<file path="config.mk">
export PLATFORM = ihp-sg13g2
export DESIGN_NAME = lsu_initiator
export DESIGN_NICKNAME = d
export VERILOG_FILES = /design/src/rtl/lsu_initiator.sv
export SDC_FILE = /design/constraint.sdc
export NUM_CORES = 1
export LEC_CHECK = 0
export ABC_CLOCK_PERIOD_IN_PS = 2000
export BUFFER_PORTS_ARGS = -buffer_cell sg13g2_buf_4
export CORE_MARGIN = 20
export CORE_UTILIZATION = 62
export DETAILED_ROUTE_END_ITERATION = 6
export GPL_TIMING_DRIVEN = 0
export PLACE_DENSITY_LB_ADDON = 0.15
export SYNTH_ARGS = -nofsm -noshare
export SYNTH_HDL_FRONTEND = slang
export SYNTH_SLANG_ARGS = --single-unit
export TNS_END_PERCENT = 30
</file>
<file path="constraint.sdc">
create_clock -name clk -period 2 [get_ports clk]
set_clock_uncertainty 0.05 [all_clocks]
set_input_delay 0.3 -clock clk [delete_from_list [all_inputs] [get_ports clk]]
set_output_delay 0.3 -clock clk [all_outputs]
set_load 0.01 [all_outputs]
</file>
<file path="src/rtl/lsu_initiator.sv">
// Load/store initiator between the execute stage and a byte-addressed data RAM.
// Aligned requests take one RAM cycle; misaligned halves/words become byte sequences.
module lsu_initiator #(
    parameter bit SPLIT_MISALIGNED = 1'b1
) (
    input  logic        clk,
    input  logic        rst,
    input  logic        req_valid,
    output logic        req_ready,
    input  logic        req_load,
    input  logic        req_store,
    input  logic [2:0]  req_access,
    input  logic [31:0] req_addr,
    input  logic [31:0] req_wdata,
    output logic        resp_valid,
    output logic [31:0] resp_data,
    output logic        resp_err,
    output logic        mem_load,
    output logic        mem_store,
    output logic [2:0]  mem_access,
    output logic [31:0] mem_addr,
    output logic [31:0] mem_data_in,
    input  logic [31:0] mem_data_out
);

    localparam logic [2:0] ACC_LB  = 3'b000;
    localparam logic [2:0] ACC_LH  = 3'b001;
    localparam logic [2:0] ACC_LW  = 3'b010;
    localparam logic [2:0] ACC_LBU = 3'b100;
    localparam logic [2:0] ACC_LHU = 3'b101;

    typedef enum logic [1:0] {IDLE, ISSUE, SPLIT, RESP} state_t;

    state_t      state;
    logic        lat_load;
    logic        lat_store;
    logic [2:0]  lat_access;
    logic [31:0] lat_addr;
    logic [31:0] lat_wdata;
    logic [1:0]  idx;
    logic [31:0] asm_data;

    logic        req_bad;
    logic        req_mis;
    logic        split_last;
    logic [1:0]  idx_next;
    logic [31:0] addr_next;
    logic [31:0] wdata_next;
    logic [31:0] asm_next;

    // Half/word results assembled from byte reads need their own extension.
    function automatic logic [31:0] extend_load(input logic [2:0] access, input logic [31:0] raw);
        logic signed [15:0] half;
        half = raw[15:0];
        case (access)
            ACC_LH:  return 32'(half);
            ACC_LHU: return {16'd0, raw[15:0]};
            default: return raw;
        endcase
    endfunction

    assign req_ready = (state == IDLE);

    always_comb begin
        req_bad = 1'b0;
        req_mis = 1'b0;
        if (req_load == req_store)
            req_bad = 1'b1;
        else if (req_load)
            req_bad = !(req_access inside {ACC_LB, ACC_LH, ACC_LW, ACC_LBU, ACC_LHU});
        else
            req_bad = !(req_access inside {ACC_LB, ACC_LH, ACC_LW});
        case (req_access[1:0])
            2'b01:   req_mis = req_addr[0];
            2'b10:   req_mis = |req_addr[1:0];
            default: req_mis = 1'b0;
        endcase
    end

    always_comb begin
        split_last = lat_access[1] ? (idx == 2'd3) : (idx == 2'd1);
        idx_next   = idx + 2'd1;
        addr_next  = lat_addr + {30'd0, idx_next};
        wdata_next = lat_wdata >> {idx_next, 3'b000};
        asm_next   = asm_data;
        asm_next[{idx, 3'b000} +: 8] = mem_data_out[7:0];
    end

    always_ff @(posedge clk) begin
        if (rst) begin
            state       <= IDLE;
            lat_load    <= 1'b0;
            lat_store   <= 1'b0;
            lat_access  <= 3'd0;
            lat_addr    <= 32'd0;
            lat_wdata   <= 32'd0;
            idx         <= 2'd0;
            asm_data    <= 32'd0;
            resp_valid  <= 1'b0;
            resp_data   <= 32'd0;
            resp_err    <= 1'b0;
            mem_load    <= 1'b0;
            mem_store   <= 1'b0;
            mem_access  <= 3'd0;
            mem_addr    <= 32'd0;
            mem_data_in <= 32'd0;
        end else begin
            case (state)
                IDLE: begin
                    resp_valid <= 1'b0;
                    if (req_valid) begin
                        lat_load   <= req_load;
                        lat_store  <= req_store;
                        lat_access <= req_access;
                        lat_addr   <= req_addr;
                        lat_wdata  <= req_wdata;
                        idx        <= 2'd0;
                        asm_data   <= 32'd0;
                        if (req_bad || (req_mis && !SPLIT_MISALIGNED)) begin
                            state      <= RESP;
                            resp_valid <= 1'b1;
                            resp_err   <= 1'b1;
                            resp_data  <= 32'd0;
                        end else if (req_mis) begin
                            state       <= SPLIT;
                            mem_load    <= req_load;
                            mem_store   <= req_store;
                            mem_access  <= req_store ? ACC_LB : ACC_LBU;
                            mem_addr    <= req_addr;
                            mem_data_in <= req_store ? req_wdata : 32'd0;
                        end else begin
                            state       <= ISSUE;
                            mem_load    <= req_load;
                            mem_store   <= req_store;
                            mem_access  <= req_access;
                            mem_addr    <= req_addr;
                            mem_data_in <= req_wdata;
                        end
                    end
                end
                ISSUE: begin
                    // RAM read is combinational, so the word is captured at the end of the strobe cycle.
                    mem_load    <= 1'b0;
                    mem_store   <= 1'b0;
                    mem_access  <= 3'd0;
                    mem_addr    <= 32'd0;
                    mem_data_in <= 32'd0;
                    resp_data   <= lat_load ? mem_data_out : 32'd0;
                    resp_err    <= 1'b0;
                    resp_valid  <= 1'b1;
                    state       <= RESP;
                end
                SPLIT: begin
                    asm_data <= asm_next;
                    if (split_last) begin
                        mem_load    <= 1'b0;
                        mem_store   <= 1'b0;
                        mem_access  <= 3'd0;
                        mem_addr    <= 32'd0;
                        mem_data_in <= 32'd0;
                        resp_data   <= lat_load ? extend_load(lat_access, asm_next) : 32'd0;
                        resp_err    <= 1'b0;
                        resp_valid  <= 1'b1;
                        state       <= RESP;
                    end else begin
                        idx         <= idx_next;
                        mem_addr    <= addr_next;
                        mem_data_in <= lat_store ? wdata_next : 32'd0;
                    end
                end
                RESP: begin
                    resp_valid <= 1'b0;
                    state      <= IDLE;
                end
                default: state <= IDLE;
            endcase
        end
    end

endmodule

</file>
==> results of run 1 <==
-- synthesized netlist by cell type --
cell	instances
and4_1	1
or2_1	7
xnor2_1	3
or4_1	28
nand2_1	190
a21o_1	22
nor4_1	11
nand4_1	23
nand2b_1	29
a221oi_1	91
o21ai_1	70
inv_1	65
nor4_2	2
a21oi_2	1
buf_8	2
or3_1	6
buf_4	13
xor2_1	4
and3_1	5
tiehi	1
a22oi_1	74
buf_1	104
nand3_1	28
mux2_1	46
nor2b_1	13
nand2_2	2
mux4_1	8
nor2_1	57
and2_1	52
nor3_1	68
nand3b_1	15
nor2_2	2
buf_2	50
a21oi_1	114
dfrbpq_1	208
-- worst max-delay path by stage --
stage,start,to,cells after the start,slack [ps]
3_3_place_gp,req_access[1],mem_data_in[0]$_SDFFE_PP0P_,9,360
6_report,state[1]$_SDFFE_PP0P_,mem_data_in[14]$_SDFFE_PP0P_,11,110
4_1_cts,idx[0]$_SDFFE_PP0P_,mem_data_in[23]$_SDFFE_PP0P_,11,7
5_1_grt,state[1]$_SDFFE_PP0P_,mem_data_in[14]$_SDFFE_PP0P_,11,6
2_1_floorplan,req_access[1],mem_data_in[26]$_SDFFE_PP0P_,9,660
3_5_place_dp,state[1]$_SDFFE_PP0P_,mem_addr[26]$_SDFFE_PP0P_,13,-240
-- state kept, by name, summed over array words and instances, names as in the netlist, 2 cells and up --
register and flops:
mem_access 3, mem_data_in 32, state 2, idx 2
lat_wdata 32, mem_addr 32, asm_data 32, resp_data 32
lat_access 3, lat_addr 32
-- cell families (layout without fill, tap and decap cells) --
kind of cell / count (synthesis) / count (layout) / synth area share [%]
XOR/XNOR: 7 / 7 / 0.4595
flip-flops: 208 / 208 / 46.08
multiplexers: 54 / 54 / 5.153
other: 1 / 208 / 0.03282
AO/OA/AOI/OAI: 372 / 372 / 18.48
buffers and inverters: 234 / 587 / 8.132
AND/OR/NAND/NOR: 539 / 539 / 21.66
-- power breakdown --
part,switching (mW),internal [mW]
registers,0.152,6.07
clock network,1.22,2.20
logic,1.12,0.839
total,2.49,9.11
-- cell type report --
cell class | count | area [µm²]
buffer | 169 | 1446
sequential | 208 | 10190
tie | 208 | 1510
inverter | 65 | 353.8
multi-input combinational | 972 | 10120
timing repair buffer | 320 | 3799
clock buffer | 33 | 1388
fill | 1356 | 6134
-- per-layer routing --
metal   vias up  track usage, %  part of all wire (%)
Metal1     6139               -                     -
Metal2     5950           36.98                    46
Metal3      904           23.73                    44
Metal4       44           1.592                    10
Metal5        -         0.02006                  0.39
-- cell usage in the layout (no fill, tap or decap) --
master / netlist / final
a21oi_2: 1 / 1
nor4_1: 11 / 11
mux4_1: 8 / 8
or4_1: 28 / 28
o21ai_1: 70 / 70
nand4_1: 23 / 23
or3_1: 6 / 6
inv_1: 65 / 65
buf_4: 13 / 213
a221oi_1: 91 / 91
nand2b_1: 29 / 29
a22oi_1: 74 / 74
and3_1: 5 / 5
nand2_1: 190 / 190
buf_2: 50 / 65
xor2_1: 4 / 4
nor2b_1: 13 / 13
nor4_2: 2 / 2
or2_1: 7 / 7
xnor2_1: 3 / 3
nand3_1: 28 / 28
mux2_1: 46 / 46
buf_16: 0 / 28
tiehi: 1 / 208
nand3b_1: 15 / 15
nor2_2: 2 / 2
dfrbpq_1: 208 / 208
and2_1: 52 / 52
nor2_1: 57 / 57
nand2_2: 2 / 2
a21o_1: 22 / 22
and4_1: 1 / 1
nor3_1: 68 / 68
buf_8: 2 / 7
buf_1: 104 / 209
a21oi_1: 114 / 114
-- repair_timing --
| action | CTS | global route |
|---|---|---|
| endpoints found under the setup margin | 45 | 81 |
| pin swaps | 1 | 0 |
| setup buffers | 2 | 1 |
| gates resized for setup | 7 | 16 |
-- per-stage QoR --
stage | instances | setup WS (ps) | instance area (µm²) | utilization, % | hold slack (ps)
floorplan | 1622 | 661.2 | 23620 | - | 227.5
global placement | 1818 | 360.8 | 26460 | 75.73 | 240.5
detailed placement | 1939 | -241.9 | 27340 | 78.25 | 245.9
CTS | 1974 | 6.769 | 28760 | 82.31 | 103.3
global route | 1975 | 5.765 | 28810 | 82.44 | 91.66
finish | 1975 | 110.6 | 28810 | 82.44 | 120.7
-- critical path, stage by stage (launching register included) --
cell and delay [ps]:
dfrbpq_1 170, buf_2 90, buf_4 100, buf_2 130
nand3b_1 160, buf_2 130, buf_1 160, nor2_1 120
buf_2 130, buf_1 210, a22oi_1 140, a221oi_1 160
==> flow_metrics.tcl, run 1 <==
set metrics [dict create \
    core_um2 34940 \
    fin_crit_ps 1889 \
    r2r_setup_slack_ps 110 \
    io_pins 208 \
    drive_gt1_share_pct 16.20 \
    dr.pass1.iters 5 \
    cts-buffers-inserted 31 \
    min_period_over_period_pct 94.47 \
    ys_types 35 \
    grt_overflow_total 0 \
    ctsHtreeMaxLevel 2 \
    diodes 0 \
    yosysTopAreaCell "dfrbpq_1" \
    gp_congestion 0.5439 \
    drv_fanout 0 \
    initial_core_util_pct 63.29 \
    synth_warnings 1 \
    routed_via_density 6.601 \
    synth.area.top_cells "dfrbpq_1, nand2_1, a221oi_1, a21oi_1, mux2_1" \
    clk_pin_slew_ps 30 \
    wl_per_cell_um 31.11 \
    outcome "complete, no violations" \
    holdCritPathClass "in2reg" \
    num_tap_cells 0 \
    hold_path_end "lat_wdata[28]$_SDFFE_PP0P_" \
    hold_buffers 0 \
    nets 2079 \
    antenna_found_initial 0 \
    yosys.area.top_type_share_pct 46.08 \
    detail_route.wirelength.metal2_um 28150 \
    fmax_ghz 0.5293 \
    die_w_um 228.9 \
    ff2ff_path_depth 11 \
    power.total_mw 11.61 \
    grt_pass1_vias 12630 \
    clock-sinks 208 \
    worst_pin_slew_ps 391.8 \
    clock_latency_ps 300 \
    drcViolationCount 0 \
    rsz0062_at_grt "no" \
    port_buffers 196 \
    path_class "reg2reg" \
    die_area_um2 52380 \
    regToRegEndpoint "mem_data_in[14]$_SDFFE_PP0P_" \
    timing.rr.start "state[1]$_SDFFE_PP0P_" \
    grtUsageTotal_pct 15.18 \
    final_antenna_net_count 0 \
    worstPathMaxFanout 8 \
    num_vias 13040 \
    area_growth_pct 30.26 \
    synthCells 1415 \
    dpl.hpwl_um 49470 \
    rows 49 \
    yosysSeqAreaShare_pct 46.08 \
    arrival_ps 2000 \
    report.final.slew_viol_count 0 \
    required_ps 2110 \
    hold_depth 3 \
    finalSetupTns_ps 0 \
    setup_viol 0 \
    metal4_length_um 6129 \
    finalHoldViolCount 0 \
    cp-start-kind "flop" \
    cap_violations 0 \
    routed_wl_um 61440 \
    clock_path_buffers 3 \
    p_per_area_nw_per_um2 403.0 \
    leakage_nw 592.6 \
    synth_area_per_cell_um2 15.63 \
    maxSlewHeadroom_pct 84.37 \
    grt_max_degree 9 \
    synth_seq_cells 208 \
    peakVddDrop_uv 7344 \
    min_from "req_wdata[28]" \
    crit_path_end_kind "flop" \
    grt_pass1_wl_um 91760 \
    route.metal3.wl_um 26930 \
    syn_area_um2 22110 \
    cts_root_buffer "buf_8" \
    drt_iter0_drc 1366 \
    die_y_um 228.9 \
    cts_tree "done" \
]
Power figures use the tool's default switching activity.
==> run 2: changes to the inputs <==
CELL_PAD_IN_SITES_DETAIL_PLACEMENT = 2   (was unset)
CELL_PAD_IN_SITES_GLOBAL_PLACEMENT = 2   (was unset)
CORE_UTILIZATION = 41   (was 62)
==> run 2 against run 1 <==
Effect of this change:
- register-to-register slack lost 70 ps
- wire length rose by 23%
- critical path depth fell by 2
- via count shrank 2.1%
- worst setup slack worse by 66 ps
- non-clock buffer count up 4
- core utilization fell by 28 points
- largest cell class unchanged
- largest power group unchanged
==> flow_metrics.tcl, run 2 (synthesis gave the netlist of run 1 again) <==
set metrics [dict create \
    outcome "complete, no violations" \
    ff2ff_path_depth 9 \
    place_area_um2 27340 \
    detail_route.wirelength.metal2_um 40080 \
    peakVddDrop_uv 28550 \
    die_area_um2 74110 \
    fmax_ghz 0.5114 \
    routed_via_density 6.450 \
    leakage_nw 1612 \
    nFillCells 3296 \
    rows 60 \
    initial_core_util_pct 42.06 \
    drv_fanout 0 \
    area_growth_pct 30.64 \
    path_class "reg2reg" \
    setup_viol 0 \
    clock-sinks 208 \
    hold_buffers 0 \
    layout_common_cells "buf_4, dfrbpq_1, tiehi" \
    placed_cells 1939 \
    finalInstanceArea_um2 28890 \
    timing.rr.start "state[0]$_SDFFE_PP0P_" \
    num_vias 12760 \
    holdCritPathClass "in2reg" \
    maxSlewHeadroom_pct 82.78 \
    holdWs_ps 110.8 \
    dp_slack_ps -426.8 \
    port_buffers 196 \
    r2r_setup_slack_ps 40 \
    grt_overflow_total 0 \
    cts_tree "done" \
    final_util_pct 54.94 \
    cp-start-kind "flop" \
    clock_latency_ps 320 \
    required_ps 2110 \
    hold_depth 3 \
    instances_no_fill 1979 \
    antenna_found_initial 0 \
    min_from "req_wdata[13]" \
    fin_crit_ps 1955 \
    routed_wl_um 75460 \
    ctsHtreeMaxLevel 2 \
    grt_pass1_vias 13350 \
    regToRegEndpoint "mem_data_in[14]$_SDFFE_PP0P_" \
    worst_pin_slew_ps 431.8 \
    num_tap_cells 0 \
    cts_root_buffer "buf_8" \
    multi_input_area_um2 10120 \
    grt_max_degree 9 \
    crit_path_end_kind "flop" \
    drcViolationCount 0 \
    wl_per_cell_um 38.13 \
    dr.pass1.iters 5 \
    final_antenna_net_count 0 \
    report.final.slew_viol_count 0 \
    cts-buffers-inserted 31 \
    gp_congestion 0.5191 \
    hold_path_end "lat_wdata[13]$_SDFFE_PP0P_" \
    dpl.hpwl_um 60350 \
    grtUsageTotal_pct 13.08 \
    p_per_area_nw_per_um2 409.7 \
    diodes 0 \
    drive_gt1_share_pct 16.93 \
    die_y_um 272.2 \
    grt_pass1_wl_um 109700 \
    nets 2083 \
    finalHoldViolCount 0 \
    metal4_length_um 2928 \
    drt_iter0_drc 805 \
    min_period_over_period_pct 97.76 \
    worst_slack_ps 44.76 \
    clock_path_buffers 3 \
    register_area_um2 10190 \
    final_common_cell "buf_4" \
    die_w_um 272.2 \
    route.metal3.wl_um 32400 \
    cap_violations 0 \
    io_pins 208 \
    core_um2 52580 \
    clk_pin_slew_ps 30 \
    worstPathMaxFanout 8 \
    arrival_ps 2070 \
]
run 2: worst max path at each step:
stage,start,endpoint,slack [ps],cells past startpoint
2_1_floorplan,req_access[1],mem_data_in[26]$_SDFFE_PP0P_,660,9
3_3_place_gp,req_store,resp_data[7]$_SDFFE_PP0P_,330,8
3_5_place_dp,state[1]$_SDFFE_PP0P_,mem_addr[27]$_SDFFE_PP0P_,-430,13
4_1_cts,idx[1]$_SDFFE_PP0P_,resp_data[16]$_SDFFE_PP0P_,5,12
5_1_grt,state[1]$_SDFFE_PP0P_,mem_data_in[14]$_SDFFE_PP0P_,-10,11
6_report,state[0]$_SDFFE_PP0P_,mem_data_in[14]$_SDFFE_PP0P_,40,9
run 2: area by class of cell:
| cell class | count | share of cell area (%) |
|---|---|---|
| plain buffers | 169 | 5.031 |
| clock buffers | 33 | 4.805 |
| inverters | 65 | 1.225 |
| multi-input cells | 972 | 35.04 |
| flip-flops and latches | 208 | 35.27 |
| tie cells | 208 | 5.225 |
| repair buffers | 324 | 13.40 |
run 2: per-stage QoR:
step,power (mW),TNS (ps)
2_1_floorplan,7.245,0
3_3_place_gp,8.064,0
5_1_grt,12.17,-77.33
3_5_place_dp,8.276,-12680
4_1_cts,11.79,0
6_report,11.84,0
run 2: layer usage:
metal | vias to the layer above | share of wire [%] | GRT usage (%)
Metal4 | 4 | 3.9 | 0.2630
Metal1 | 6159 | - | -
Metal3 | 382 | 43 | 20.16
Metal2 | 6219 | 53 | 33.26
Metal5 | - | 0.056 | 0
run 2: power by group:
group / switching (mW) / total (mW) / internal, mW
combinational: 1.23 / 2.09 / 0.856
sequential: 0.159 / 6.23 / 6.07
clock: 1.32 / 3.52 / 2.20
run 2: critical path: stages (launching register included):
cell and delay, ps:
dfrbpq_1 190, buf_2 100, buf_2 140, xor2_1 210, a221oi_1 190, buf_1 220
buf_1 160, buf_1 220, a22oi_1 150, a221oi_1 170
run 2: timing repair:
| action | 4_1_cts | 5_1_grt |
|---|---|---|
| gates resized for setup | 18 | 21 |
| endpoints found under the setup margin | 73 | 76 |
| pin swaps | 2 | 3 |
| setup buffers | 3 | 4 |
==> run 3: changes to the inputs <==
RECOVER_POWER = 25   (was unset)
==> run 3 against run 2 <==
Effect of this change:
- fmax grew 0.42%
- largest cell class unchanged
- clock-buffer cell count is the same
- largest power group unchanged
- worst setup slack gained 8.1 ps
- critical path depth is the same
- highest routed layer is now Metal4
- non-clock buffer count is the same
==> flow_metrics.tcl, run 3 (synthesis gave the netlist of run 1 again) <==
set metrics [dict create \
    outcome "complete, no violations" \
    fin_crit_ps 1947 \
    instances_no_fill 1979 \
    final_antenna_net_count 0 \
    finalHoldViolCount 0 \
    worst_pin_slew_ps 432.1 \
    cts_tree "done" \
    cap_violations 0 \
    holdWs_ps 112.2 \
    clk_pin_slew_ps 30 \
    worst_slack_ps 52.88 \
    hold_path_end "lat_addr[15]$_SDFFE_PP0P_" \
    holdCritPathClass "in2reg" \
    die_area_um2 74110 \
    setup_viol 0 \
    maxSlewHeadroom_pct 82.77 \
    routed_wl_um 75410 \
    finalSetupTns_ps 0 \
    clock-sinks 208 \
    initial_core_util_pct 42.06 \
    peakVddDrop_uv 28580 \
    layout_common_cells "buf_1, dfrbpq_1, tiehi" \
    report.final.slew_viol_count 0 \
    worstPathMaxFanout 8 \
    clock_path_buffers 3 \
    hold_depth 3 \
    ff2ff_path_depth 9 \
    ctsHtreeMaxLevel 2 \
    r2r_setup_slack_ps 50 \
    port_buffers 196 \
    antenna_found_initial 0 \
    crit_path_end_kind "flop" \
    cp-start-kind "flop" \
    grt_max_degree 9 \
    drive_gt1_share_pct 13.04 \
    grt_pass1_wl_um 109700 \
    dp_slack_ps -426.8 \
    drv_fanout 0 \
    arrival_ps 2060 \
    clock_latency_ps 310 \
    min_from "req_addr[15]" \
    place_area_um2 27340 \
    hold_buffers 0 \
    leakage_nw 1612 \
    timing.rr.start "state[0]$_SDFFE_PP0P_" \
    wl_per_cell_um 38.11 \
    regToRegEndpoint "mem_data_in[14]$_SDFFE_PP0P_" \
    nFillCells 3325 \
    dpl.hpwl_um 60350 \
    die_y_um 272.2 \
    power.total_mw 11.75 \
    grt_pass1_vias 13350 \
    drt_iter0_drc 783 \
    final_common_cell "buf_1" \
    drcViolationCount 0 \
    dr.pass1.iters 5 \
    cts-buffers-inserted 31 \
    core_um2 52580 \
    final_util_pct 54.39 \
    cts_root_buffer "buf_8" \
    fmax_ghz 0.5136 \
    min_period_over_period_pct 97.36 \
    p_per_area_nw_per_um2 411.0 \
    diodes 0 \
    grt_overflow_total 0 \
    path_class "reg2reg" \
    nets 2083 \
    num_vias 12820 \
    finalInstanceArea_um2 28600 \
    routed_via_density 6.477 \
    gp_congestion 0.5191 \
    io_pins 208 \
    area_growth_pct 29.32 \
    die_w_um 272.2 \
    startpoint "state[0]$_SDFFE_PP0P_" \
    grtUsageTotal_pct 13.08 \
    rows 60 \
    placed_cells 1939 \
    num_tap_cells 0 \
    required_ps 2110 \
]
-- run 3: cell count changes in the layout (fill, tap and decap cells not counted), sizes merged --
cell	before	now
dlygate4sd2	0	37
buf	526	489
-- run 3: worst max-delay path: stages (launching register included) --
cell and delay [ps]:
dfrbpq_1 190, buf_2 100, buf_2 140, xor2_1 210, a221oi_1 170, buf_1 210, buf_1 160, buf_1 210
a22oi_1 170, a221oi_1 170
-- run 3: area by class of cell --
cell class	count	area, µm²	area share, %
Buffer	169	1453	5.082
Clock buffer	33	1388	4.853
Inverter	65	353.8	1.237
Multi-Input combinational cell	972	10120	35.40
Sequential cell	208	10190	35.63
Tie cell	208	1510	5.279
Timing Repair Buffer	324	3582	12.52
-- run 3: worst max-delay path by stage --
stage / end / slack, ps / depth (start not counted)
final: mem_data_in[14]$_SDFFE_PP0P_ / 50 / 9
after CTS: resp_data[16]$_SDFFE_PP0P_ / 5 / 12
after global routing: mem_data_in[14]$_SDFFE_PP0P_ / -10 / 11
after global placement: resp_data[7]$_SDFFE_PP0P_ / 330 / 8
after detailed placement: mem_addr[27]$_SDFFE_PP0P_ / -430 / 13
after floorplan: mem_data_in[26]$_SDFFE_PP0P_ / 660 / 9
-- run 3: metal layers --
metal / vias up / global-route usage (%) / routed length (µm)
Metal5: - / 0 / 0
Metal4: 0 / 0.2630 / 2805
Metal3: 369 / 20.16 / 32460
Metal2: 6286 / 33.26 / 40140
Metal1: 6163 / - / -
-- run 3: timing repair --
action / in CTS / in global routing
setup buffers: 3 / 4
setup endpoints to repair: 73 / 76
resized for setup: 18 / 21
pin swaps: 2 / 3
-- run 3: power breakdown --
| part | internal, mW | switching (mW) | total (mW) |
|---|---|---|---|
| Sequential | 6.07 | 0.148 | 6.22 |
| Combinational | 0.791 | 1.23 | 2.02 |
| Clock | 2.20 | 1.31 | 3.51 |
